<file path="config.mk">
export PLATFORM = ihp-sg13g2
export DESIGN_NAME = spi_cmd_decoder
export DESIGN_NICKNAME = d
export VERILOG_FILES = /design/src/rtl/spi_cmd_decoder_pkg.sv /design/src/rtl/spi_reg_bank.sv /design/src/rtl/spi_cmd_decoder.sv
export SDC_FILE = /design/constraint.sdc
export NUM_CORES = 1
export LEC_CHECK = 0
export ABC_CLOCK_PERIOD_IN_PS = 1600
export BUFFER_PORTS_ARGS = -buffer_cell sg13g2_buf_2
export CORE_MARGIN = 35
export CORE_UTILIZATION = 40
export CTS_BUF_LIST = sg13g2_buf_8 sg13g2_buf_16
export CTS_CLUSTER_SIZE = 7
export DETAILED_ROUTE_END_ITERATION = 12
export PLACE_DENSITY = 0.69
export SLEW_MARGIN = 10
export SYNTH_ARGS = -nofsm -noshare
export SYNTH_HDL_FRONTEND = slang
export SYNTH_SLANG_ARGS = --single-unit
</file>
<file path="constraint.sdc">
create_clock -name clk_in -period 1.6 [get_ports clk_in]
set_input_delay 0.48 -clock clk_in [delete_from_list [all_inputs] [get_ports clk_in]]
set_output_delay 0.48 -clock clk_in [all_outputs]
set_load 0.02 [all_outputs]
</file>
<file path="src/rtl/spi_cmd_decoder_pkg.sv">
// Shared definitions for the SPI command decoder and tone register bank.
// Covers FSM state encoding, command byte fields and the tone register map.
package spi_cmd_decoder_pkg;

    typedef enum logic [1:0] {
        IDLE = 2'd0,
        CMD  = 2'd1,
        DATA = 2'd2,
        HOLD = 2'd3
    } state_t;

    localparam int CMD_AUTO_INC_BIT = 7;

    // Register-map indices consumed by the tone channels
    localparam int REG_TONE_A_LO = 0;
    localparam int REG_TONE_A_HI = 1;
    localparam int REG_TONE_B_LO = 2;
    localparam int REG_TONE_B_HI = 3;
    localparam int REG_TONE_C_LO = 4;
    localparam int REG_TONE_C_HI = 5;
    localparam int REG_NOISE     = 6;
    localparam int REG_MIXER     = 7;
    localparam int REG_VOL_A     = 8;
    localparam int REG_VOL_B     = 9;
    localparam int REG_VOL_C     = 10;

endpackage

</file>
<file path="src/rtl/spi_reg_bank.sv">
// Tone register bank: single write port, flat read bus.
// With SHADOW_COMMIT_EN defined, writes land in a shadow bank committed when the transaction ends.
module spi_reg_bank
    import spi_cmd_decoder_pkg::*;
#(
    parameter int ADDR_WIDTH = 4,
    parameter int DATA_WIDTH = 8
) (
    input  logic                                  clk,
    input  logic                                  reset,
    input  logic                                  wr_en,
    input  logic [ADDR_WIDTH-1:0]                 wr_addr,
    input  logic [DATA_WIDTH-1:0]                 wr_data,
    input  logic                                  txn_active,
    output logic [DATA_WIDTH*(2**ADDR_WIDTH)-1:0] regs
);

    localparam int NUM_REGS = 2**ADDR_WIDTH;

    logic [DATA_WIDTH-1:0] active_q [NUM_REGS];

`ifdef SHADOW_COMMIT_EN
    logic [DATA_WIDTH-1:0] shadow_q [NUM_REGS];
    logic                  dirty;

    // Commit only after at least one write, so empty transactions leave active untouched
    always_ff @(posedge clk) begin
        if (reset) begin
            for (int i = 0; i < NUM_REGS; i++) begin
                active_q[i] <= '0;
                shadow_q[i] <= '0;
            end
            dirty <= 1'b0;
        end else begin
            if (wr_en) begin
                shadow_q[wr_addr] <= wr_data;
                dirty             <= 1'b1;
            end
            if (!txn_active && dirty) begin
                for (int i = 0; i < NUM_REGS; i++) begin
                    active_q[i] <= shadow_q[i];
                end
                dirty <= 1'b0;
            end
        end
    end
`else
    always_ff @(posedge clk) begin
        if (reset) begin
            for (int i = 0; i < NUM_REGS; i++) begin
                active_q[i] <= '0;
            end
        end else if (wr_en) begin
            active_q[wr_addr] <= wr_data;
        end
    end
`endif

    for (genvar g = 0; g < NUM_REGS; g++) begin : g_flat
        assign regs[g*DATA_WIDTH +: DATA_WIDTH] = active_q[g];
    end

endmodule

</file>
<file path="src/rtl/spi_cmd_decoder.sv">
// Decodes SPI transactions (command byte + data bytes) into tone register writes.
// Optional SHADOW_COMMIT_EN makes multi-register updates atomic per transaction.
module spi_cmd_decoder
    import spi_cmd_decoder_pkg::*;
#(
    parameter int ADDR_WIDTH = 4,
    parameter int DATA_WIDTH = 8
) (
    input  logic                                  clk_in,
    input  logic                                  reset_in,
    input  logic [7:0]                            rx_data_in,
    input  logic                                  rx_valid_in,
    input  logic                                  transaction_valid_in,
    output logic [DATA_WIDTH*(2**ADDR_WIDTH)-1:0] regs_out,
    output logic                                  wr_strobe_out,
    output logic [ADDR_WIDTH-1:0]                 wr_addr_out,
    output logic                                  cmd_error_out,
    output logic [1:0]                            state_out
);

    state_t                state, state_nxt;
    logic [ADDR_WIDTH-1:0] addr_ptr, addr_nxt;
    logic                  auto_inc, auto_nxt;
    logic                  wr_en;
    logic                  err_set;

    assign state_out = state;

    // Chip-select release overrides everything, dropping any byte in that cycle
    always_comb begin
        state_nxt = state;
        addr_nxt  = addr_ptr;
        auto_nxt  = auto_inc;
        wr_en     = 1'b0;
        err_set   = 1'b0;
        if (!transaction_valid_in) begin
            state_nxt = IDLE;
        end else begin
            case (state)
                IDLE: state_nxt = CMD;
                CMD: begin
                    if (rx_valid_in) begin
                        addr_nxt  = rx_data_in[ADDR_WIDTH-1:0];
                        auto_nxt  = rx_data_in[CMD_AUTO_INC_BIT];
                        state_nxt = DATA;
                    end
                end
                DATA: begin
                    if (rx_valid_in) begin
                        wr_en = 1'b1;
                        if (auto_inc) begin
                            addr_nxt = addr_ptr + 1'b1;
                        end else begin
                            state_nxt = HOLD;
                        end
                    end
                end
                HOLD: begin
                    if (rx_valid_in) begin
                        err_set = 1'b1;
                    end
                end
                default: state_nxt = IDLE;
            endcase
        end
    end

    always_ff @(posedge clk_in) begin
        if (reset_in) begin
            state         <= IDLE;
            addr_ptr      <= '0;
            auto_inc      <= 1'b0;
            wr_strobe_out <= 1'b0;
            wr_addr_out   <= '0;
            cmd_error_out <= 1'b0;
        end else begin
            state         <= state_nxt;
            addr_ptr      <= addr_nxt;
            auto_inc      <= auto_nxt;
            wr_strobe_out <= wr_en;
            if (wr_en) begin
                wr_addr_out <= addr_ptr;
            end
            if (err_set) begin
                cmd_error_out <= 1'b1;
            end
        end
    end

    spi_reg_bank #(
        .ADDR_WIDTH(ADDR_WIDTH),
        .DATA_WIDTH(DATA_WIDTH)
    ) u_bank (
        .clk       (clk_in),
        .reset     (reset_in),
        .wr_en     (wr_en),
        .wr_addr   (addr_ptr),
        .wr_data   (rx_data_in[DATA_WIDTH-1:0]),
        .txn_active(transaction_valid_in),
        .regs      (regs_out)
    );

endmodule

</file>
# --- Yosys cells after proc, flatten, opt, wreduce, memory -nomap -nowiden ---
# Memory sizes are Yosys's and may differ from the RTL's.
# Cells that the tools add are included.
totals:
  ramBits: 128
  out_inout_bits: 136
  memories: 1
  register_bits: 13
  wordCells: 45
mem_list:
  columns: ["memory", "depth", "word_bits", "read_ports", "rd_ports_with_merged_regs", "wr", "line", "rtl"]
  rows:
  - ["u_bank.active_q", 16, 8, 16, 0, 16, "spi_reg_bank.sv:20", "logic [DATA_WIDTH-1:0] active_q [NUM_REGS];"]
op_classes:
  n_reduce_logical: 8
  bitwise: 1
  eq_ne: 7
  muxes: 21
  n_addsub: 1
op_table:
  columns: ["op", "count"]
  rows:
  - ["two-way mux 4 bit", 4]
  - ["two-way mux 1 bit", 11]
  - ["two-way mux 8 bit", 1]
  - ["!= test 2 bit, second input constant", 4]
  - ["case mux 4 bit (2 select lines)", 1]
  - ["OR reduction 8 bit", 1]
  - ["two-way mux 2 bit", 3]
  - ["case mux 2 bit (3 select lines)", 1]
  - ["AND reduction 5 bit", 1]
  - ["adder 4 x 1 -> 4 bit, second input constant", 1]
  - ["equality test 2 bit, second input constant", 2]
  - ["AND reduction 4 bit", 1]
  - ["AND reduction 3 bit", 1]
  - ["nonzero test 3 bit", 1]
  - ["equality test 2 x 1 -> 1 bit, second input constant", 1]
  - ["logical NOT 2 bit", 1]
  - ["nonzero test 2 bit", 1]
  - ["OR reduction 2 bit", 1]
  - ["inverter 1 bit", 1]

# --- Depth between registers and ports, before layout ---
# Gate-level depths: netlist of the first run.
depth:
  ltp_word: 8
  ltp_mapped: 8

# --- Cells and area by module ---
# A second synthesis of the first run with hierarchy kept.
unflattened:
  cells_unflattened: 539
  hier_area_um2: 11895.2
modules_own_cells:
  columns: ["mod", "cells_per_inst", "area_each_um2", "n_inst", "seq_area_each_um2"]
  rows:
  - ["spi_reg_bank", 464, 10679.6, 1, 6270.6]
  - ["spi_cmd_decoder", 75, 1215.6, 1, 636.9]

# --- Least setup slack after synthesis of the first run ---
# No wires, ideal clock.
synth_timing:
  path_type: "in2reg"
  startpoint: "input transaction_valid_in"
  endpoint: "memory u_bank.active_q[14][0]"
  t_arrival_ns: 1.258
  t_required_ns: 1.478
  path_slack_ns: 0.220
  path_stages: 7
  setup_time_ns: 0.122
  cell_sequence: "and2_1 > buf_2 > and4_1 > buf_2 > and3_1 > buf_8 > mux2_1"
synth_lines:
  columns: ["element", "line", "rtl"]
  rows:
  - ["from (decl)", "spi_cmd_decoder.sv:13", "input logic transaction_valid_in,"]
  - ["to (decl)", "spi_reg_bank.sv:20", null]

# --- Worst setup path after layout of the first run ---
layout_timing:
  startpoint: "register state[0], in the netlist state_out[0]"
  endpoint: "output state_out[0]"
layout_lines:
  columns: ["element", "line", "rtl"]
  rows:
  - ["from (decl)", "spi_cmd_decoder.sv:21", "state_t state, state_nxt;"]
  - ["from (signal assigned)", "spi_cmd_decoder.sv:77", "state <= state_nxt;"]
  - ["to (decl)", "spi_cmd_decoder.sv:18", "output logic [1:0] state_out"]
# No word-level cell between the ends.

==> reports/results.tsv, run 1 <==
metric	value	unit
Hold Vio Cnt, Final	0	
Worst Path Arrival	0.89	ns
setup_tns	0	ns
Layout Nets	904	
Layout area overhead	32.0	%
Pre-antenna DRT Iters	4	
VDD IR max	19.2	mV
first-pass GRT wire length	39700	um
Worst Clk Skew	0.00776	ns
RR Startpoint	state_out[1]$_SDFFE_PP0P_	
Slew Limit Fails	0	
H-tree levels	5	
PortBufs	147	
Hold Worst Slack	0.297	ns
Worst Tran Pin Value	0.268	ns
unrepaired setup endpoints after global routing	no	
cells along the critical path	buf_1 -> buf_2	
Ys Warns	1	
CTS tree	done	
Distinct cells, synth	31	
synthesis-stage register bit count	141	
Mapped Cells	548	
Tcrit/Tclk final	85.7	%
via count	4647	
synthesized area per cell	21.8	sq um
clk buf depth	3	
register area share after synthesis	57.8	%
initial core utilization	41.6	%
hold buffers post-CTS	0	
fin crit period	1.37	ns
Post-DRT Antenna Nets	0	
clk sink count	141	
DIE AREA	0.0590	sq mm
Setup Viol. Count Final	0	
Crit Path Class	reg2out	
Crit. End Element	output port	
clock buffer count from CTS	49	
die height	243	um
antenna cells	0	
critical path fanouts, max	8	
number of max-cap violations	0	
routed wire length	27900	um
Chip Width	243	um
DP HPWL	21600	um
initial antenna violation count	0	
pins over their fanout limit	1	
drt via density	5.15	
Critical Path RT	1.12	ns
Wirelength per Cell	30.9	um
outcome	complete, but fails checks	
Tap Count	0	
Startpoint Class	register	
HP Start	cmd_error_out$_SDFFE_PP0P_	
largest net degree at the start of global routing	17	
DRC	0	
Iteration-0 DRC Markers	122	
Worst-path clk slew	0.03	ns
pwr dens	586	mW/mm^2
number of setup buffers added after CTS	0	
row count	44	
routability cong.	0.560	
share of cells above drive strength 1	25.1	%
I/O pin count	148	
FILL cells	1593	
Synth Cell Area	0.0120	sq mm
Core ar.	0.0287	sq mm
post-CTS sizing	0	
f_max	729	MHz
vias in the first global route	4971	
Overflow after GRT	0	
worst setup path startpoint	state_out[0]$_SDFFE_PP0P_	
Crit path largest cell delay	0.21	ns
clock root buffer	buf_8	
ys flop type	dfrbpq_1	
Clock Latency Late Sink	0.37	ns
Slew HR	89.3	%
Worst Hold Class	reg2reg	
CP max-delay cell	dfrbpq_1	
total track usage	6.28	%
failing checks	max-fanout violations	
leakage power total	906	nW
-- power breakdown --
part	switching (mW)	internal [mW]
clock	1.29	2.99
combinational	0.143	0.0400
sequential	0.00444	4.78
-- cell families after synthesis --
kind of cell	count (synthesis)	synth area share, %
simple gates	195	15.1
flops	141	57.8
mux	131	19.9
buf+inv	61	5.63
compound gates	19	1.53
other cells	1	0.0607
-- stage by stage --
step / util (%) / instance area (sq um) / setup slack (ns) / cells / power (mW)
5_1_grt: 54.9 / 15800 / 0.151 / 903 / 9.49
6_report: 54.9 / 15800 / 0.229 / 903 / 9.25
2_1_floorplan: - / 13000 / 0.220 / 688 / 4.94
4_1_cts: 54.9 / 15800 / 0.217 / 903 / 9.28
3_5_place_dp: 49.4 / 14200 / 0.0426 / 841 / 5.01
3_3_place_gp: 49.4 / 14200 / 0.0409 / 841 / 5.01
-- cell usage after synthesis, drive strengths merged (4+ instances only) --
cell,n,area share [%]
nor2,15,0.91
nand2,18,1.1
buf,57,5.5
inv,4,0.18
and3,4,0.43
a21oi,10,0.76
dfrbpq,141,58
nor3,6,0.58
mux2,131,20
o21ai,6,0.46
nor2b,131,10
and2,5,0.38
-- cell type report --
class / instances / area [sq um] / area share, %
inverters: 4 / 21.8 / 0.138
repair buffers: 210 / 1880 / 11.9
clock inverters: 13 / 70.8 / 0.449
tie cells: 141 / 1020 / 6.49
flip-flops and latches: 141 / 6910 / 43.8
clock buffers: 49 / 1500 / 9.54
multi-input cells: 345 / 4360 / 27.7
-- routing by layer --
metal   wire length (um)  track usage, %  share of wire (%)  up-vias
Metal5                 0               0                  0        -
Metal1                 -               -                  -     2494
Metal3             12900            10.5                 46       44
Metal4               175               0               0.63        0
Metal2             14900            15.0                 53     2109
-- worst paths after layout --
check	end	slack, ns	depth (start not counted)
worst max-delay path	state_out[0]	0.23	2
worst min-delay path	cmd_error_out$_SDFFE_PP0P_	0.30	2
worst max register to register	u_bank.active_q[12][6]$_SDFFCE_PN0P_	0.27	5
worst min register to register	cmd_error_out$_SDFFE_PP0P_	0.30	2
-- flip-flops by register name, summed over array words and instances (netlist names) --
| register | flops |
|---|---|
| state_out | 2 |
| wr_addr_out | 4 |
| u_bank.active_q | 128 |
| addr_ptr | 4 |
| wr_strobe_out | 1 |
| auto_inc | 1 |
| cmd_error_out | 1 |
-- critical path, delay by kind of cell (launching register included) --
kind     cells  cell delay (ns)
buf+inv      2             0.31
flops        1             0.21
-- layout by cell type, fill, tap and decap left out, drive strengths merged --
cell type	instances
nor2b	131
nand3b	3
o21ai	6
a221oi	1
nor2	15
nor3	6
and3	4
nor4	2
inv	17
dfrbpq	141
buf	259
or4	1
nand4	3
nand2	18
a22oi	1
nand3	3
a21oi	10
and2	5
tiehi	141
nand2b	3
mux2	131
and4	1
a21o	1
Note: power is estimated with default switching activity, not from simulation.
==> run 2: changes to the inputs <==
Settings changed: BUFFER_PORTS_ARGS -buffer_cell sg13g2_buf_2 to -buffer_cell sg13g2_buf_4, GPL_ROUTABILITY_DRIVEN from default to 0, RECOVER_POWER from default to 100.
==> run 2 against run 1 <==
The flow still finishes with violations (max-fanout violations). Worst hold slack lost 0.0015 ns. Critical path depth grew 3. Flip-flop and latch count is the same. Total power shrank 0.18%. Die area is the same. Clock-buffer cell count is the same. Core utilization shrank 0.92 points. Fmax shrank 4.3%. Sequential share of layout area grew 0.74 points. Global-route usage grew 0.24 points. Sequential power is essentially flat. Clock power is essentially flat.
==> reports/results.tsv, run 2 (synthesized netlist as in run 1, its figures left out) <==
metric	value	unit
Crit path largest cell delay	0.32	ns
Startpoint Class	register	
Psw	1.42	mW
via count	4628	
FILL cells	1597	
Worst-path clk slew	0.03	ns
largest net degree at the start of global routing	17	
pwr dens	595	mW/mm^2
die height	243	um
commonest non-fill, non-tap cells in the layout	buf_1 (192), dfrbpq_1 (141), tiehi (141)	
I/O pin count	148	
unrepaired setup endpoints after global routing	no	
row count	44	
routed wire length	28800	um
share of cells above drive strength 1	7.85	%
clock root buffer	buf_8	
Placed Cells incl. Taps	842	
Worst Tran Pin Value	0.340	ns
Levels on crit path	5	
Worst Hold Class	reg2reg	
pins over their fanout limit	1	
initial antenna violation count	0	
f_max	698	MHz
post-route insts no fill	904	
Slew HR	86.4	%
Combinational Power Share	2.0	%
DP HPWL	22600	um
reg2reg setup slack	0.17	ns
critical path fanouts, max	8	
setup_tns	0	ns
clk buf depth	3	
DIE AREA	0.0590	sq mm
Iteration-0 DRC Markers	179	
Pre-antenna DRT Iters	4	
Chip Width	243	um
Crit. End Element	register	
hold buffers post-CTS	0	
H-tree levels	5	
Largest register FFs	128	
commonest non-fill, non-tap cell in the layout	buf_1	
number of setup buffers added after CTS	0	
CP top delay family	simple AND/OR/NAND/NOR gates	
fin crit period	1.43	ns
Layout Nets	905	
failing checks	max-fanout violations	
Tcrit/Tclk final	89.6	%
Wirelength per Cell	31.8	um
Layout area overhead	29.8	%
Metal3 routed WL	13300	um
drt via density	5.12	
first-pass GRT wire length	42000	um
Hold Crit Depth	2	
antenna cells	0	
cell internal pwr	7.81	mW
Hold Vio Cnt, Final	0	
CTS tree	done	
post-CTS sizing	0	
initial core utilization	41.6	%
PortBufs	147	
leakage power total	911	nW
Crit Path Class	reg2reg	
Overflow after GRT	0	
vias in the first global route	5201	
Top reg by flops	u_bank.active_q	
Slew Limit Fails	0	
wire length on Metal2	15100	um
Core ar.	0.0287	sq mm
clk sink count	141	
CP max-delay cell	nor2b_1	
Top Registers	u_bank.active_q: 128 flops, addr_ptr: 4 flops, wr_addr_out: 4 flops	
cells along the critical path	nor2b_1 -> and4_1 -> and3_1 -> buf_2 -> mux2_1	
Clock Latency Late Sink	0.37	ns
outcome	complete, but fails checks	
Post-DRT Antenna Nets	0	
DRC	0	
Worst Clk Skew	0.0103	ns
clock buffer count from CTS	49	
Tap Count	0	
Setup Viol. Count Final	0	
WP buf/inv	1	
total track usage	6.52	%
cells on worst reg2reg path	5	
number of max-cap violations	0	
clock share of power	46.1	%
Critical Path RT	1.85	ns
DR WL Metal4	382	um
Worst Path Arrival	1.68	ns
switching power share of the total	15.4	%
VDD IR max	5.07	mV
Sequential Power Share	51.9	%
==> run 2: worst reg2reg max path: stages (launching register included) <==
cell,delay (ns)
dfrbpq_1,0.20
nor2b_1,0.32
and4_1,0.29
and3_1,0.15
buf_2,0.16
mux2_1,0.20
==> run 2: path summary, 6_finish.rpt <==
kind                                                             end                        from
worst max-delay path            u_bank.active_q[14][4]$_SDFFCE_PN0P_   state_out[1]$_SDFFE_PP0P_
worst min-delay path                      cmd_error_out$_SDFFE_PP0P_  cmd_error_out$_SDFFE_PP0P_
worst max register to register  u_bank.active_q[14][4]$_SDFFCE_PN0P_   state_out[1]$_SDFFE_PP0P_
worst min register to register            cmd_error_out$_SDFFE_PP0P_  cmd_error_out$_SDFFE_PP0P_
==> run 2: area by class of cell <==
| type | instances | area (sq um) | share of cell area, % |
|---|---|---|---|
| clock buffers | 49 | 1500 | 9.70 |
| clock inverters | 13 | 70.8 | 0.456 |
| inverters | 4 | 21.8 | 0.140 |
| multi-input cells | 345 | 4340 | 28.0 |
| flip-flops and latches | 141 | 6910 | 44.5 |
| tie cells | 141 | 1020 | 6.60 |
| repair buffers | 211 | 1650 | 10.6 |
==> run 2: power by group through the flow <==
stage               combinational (mW)  sequential [mW]  clock (mW)
detailed placement               0.186             4.83           0
floorplan                        0.119             4.83           0
CTS                              0.187             4.79        4.30
finish                           0.186             4.79        4.26
global placement                 0.183             4.83           0
global route                     0.214             4.78        4.48
==> run 2: layer usage <==
layer	GRT usage, %	vias to the layer above	part of all wire [%]
Metal3	11.0	52	46
Metal2	15.5	2092	53
Metal5	0	-	0
Metal4	0.0587	0	1.3
Metal1	-	2484	-
==> run 2: per-stage QoR <==
step	util, %	total power, mW	worst slack, ns	area, sq um	hold WS [ns]
global placement	52.3	5.01	0.116	15000	0.291
CTS	57.7	9.27	0.198	16600	0.275
floorplan	-	4.94	0.220	13000	0.302
global route	54.0	9.48	0.0708	15500	0.273
finish	54.0	9.23	0.166	15500	0.296
detailed placement	52.3	5.01	0.0784	15000	0.295
==> run 3: changes to the inputs <==
Settings changed: CTS_CLUSTER_SIZE 7 to 8, SETUP_SLACK_MARGIN from default to 0.2.
==> run 3 against run 2 <==
The run still ends with max-fanout violations unresolved. Sequential share of layout area down 0.057 points. Total power about the same. First-iteration DRC count down 3.9%. Critical endpoint unchanged. Highest routed layer unchanged.
==> reports/results.tsv, run 3 (synthesized netlist as in run 1, its figures left out) <==
metric	value	unit
outcome	complete, but fails checks	
failing checks	max-fanout violations	
Critical Path RT	1.85	ns
via count	4624	
Wirelength per Cell	31.8	um
PortBufs	147	
Post-DRT Antenna Nets	0	
Top reg by flops	u_bank.active_q	
Metal3 routed WL	13300	um
first-pass GRT wire length	42000	um
Slew HR	87.7	%
hold buffers post-CTS	0	
setup ws final	0.181	ns
Worst-path clk slew	0.02	ns
commonest non-fill, non-tap cell in the layout	buf_1	
Placed Cells incl. Taps	842	
pins over their fanout limit	1	
pwr dens	595	mW/mm^2
DP HPWL	22600	um
Pre-antenna DRT Iters	4	
DR WL Metal4	368	um
clock buffer count from CTS	49	
DRC	0	
Setup WS pre-CTS	0.0784	ns
Hold Worst Slack	0.295	ns
Chip Width	243	um
Setup Viol. Count Final	0	
Startpoint Class	input port	
largest net degree at the start of global routing	17	
Largest register FFs	128	
Top Registers	u_bank.active_q: 128 flops, addr_ptr: 4 flops, wr_addr_out: 4 flops	
number of max-cap violations	0	
post-route insts no fill	904	
routed wire length	28700	um
placed cell areas	0.0150	sq mm
final instance area	0.0155	sq mm
Worst Tran Pin Value	0.309	ns
fin crit period	1.42	ns
I/O pin count	148	
vias in the first global route	5201	
Overflow after GRT	0	
Worst Clk Skew	0.0103	ns
unrepaired setup endpoints after global routing	no	
Tap Count	0	
clk buf depth	3	
critical path fanouts, max	8	
Worst Path Arrival	1.67	ns
number of setup buffers added after CTS	0	
f_max	705	MHz
CTS tree	done	
Layout Nets	905	
Core ar.	0.0287	sq mm
die height	243	um
H-tree levels	5	
Clock Latency Late Sink	0.37	ns
leakage power total	911	nW
Tcrit/Tclk final	88.7	%
Final Power	9.23	mW
Crit Path Class	in2reg	
commonest non-fill, non-tap cells in the layout	buf_1 (195), dfrbpq_1 (141), tiehi (141)	
FILL cells	1594	
clock root buffer	buf_8	
Final Util	54.0	%
VDD IR max	5.07	mV
total track usage	6.52	%
Worst Hold Class	in2reg	
DIE AREA	0.0590	sq mm
initial antenna violation count	0	
Crit. End Element	register	
Iteration-0 DRC Markers	172	
Slew Limit Fails	0	
setup_tns	0	ns
antenna cells	0	
share of cells above drive strength 1	7.85	%
drt via density	5.12	
initial core utilization	41.6	%
Hold Vio Cnt, Final	0	
Layout area overhead	29.9	%
clk sink count	141	
wire length on Metal2	15100	um
row count	44	
-- run 3: cell count changes in the layout (fill, tap and decap cells not counted) --
cell / delta
nor2b_2: +1
nor3_1: -1
nand2b_2: +1
buf_4: -1
buf_1: +3
nor3_2: +1
buf_8: +1
nor2b_1: -1
buf_2: -3
nand2b_1: -1
-- run 3: worst paths after layout --
kind	startpoint	to	slack [ns]	cells past startpoint
max reg2reg	state_out[1]$_SDFFE_PP0P_	u_bank.active_q[14][4]$_SDFFCE_PN0P_	0.19	5
min	transaction_valid_in	state_out[1]$_SDFFE_PP0P_	0.30	3
min reg2reg	cmd_error_out$_SDFFE_PP0P_	cmd_error_out$_SDFFE_PP0P_	0.30	2
max	reset_in	u_bank.active_q[14][4]$_SDFFCE_PN0P_	0.18	6
-- run 3: what timing repair did --
action,CTS,global route
setup endpoints to repair,1,1
resized for setup,1,1
endpoints found under the hold margin,0,0
-- run 3: metal layers --
layer	global-route usage, %	share of wire [%]
Metal5	0	0
Metal4	0.0587	1.3
Metal3	11.0	46
Metal2	15.5	52
-- run 3: cell type report --
type                    count  area, sq um  share of cell area, %
tie cells                 141         1020                   6.59
repair buffers            211         1650                   10.6
flip-flops and latches    141         6910                   44.5
clock inverters            13         70.8                  0.456
clock buffers              49         1500                   9.69
inverters                   4         21.8                  0.140
multi-input cells         345         4350                   28.0
-- run 3: power breakdown --
part | total [mW] | switching, mW | internal (mW)
combinational | 0.187 | 0.144 | 0.0426
clock | 4.26 | 1.27 | 2.98
sequential | 4.79 | 0.00418 | 4.78
total | 9.23 | 1.42 | 7.81
-- run 3: critical path, stage by stage --
cell and delay [ns]:
buf_1 0.18, inv_1 0.16, and4_1 0.23, and3_1 0.15
buf_1 0.24, mux2_1 0.22
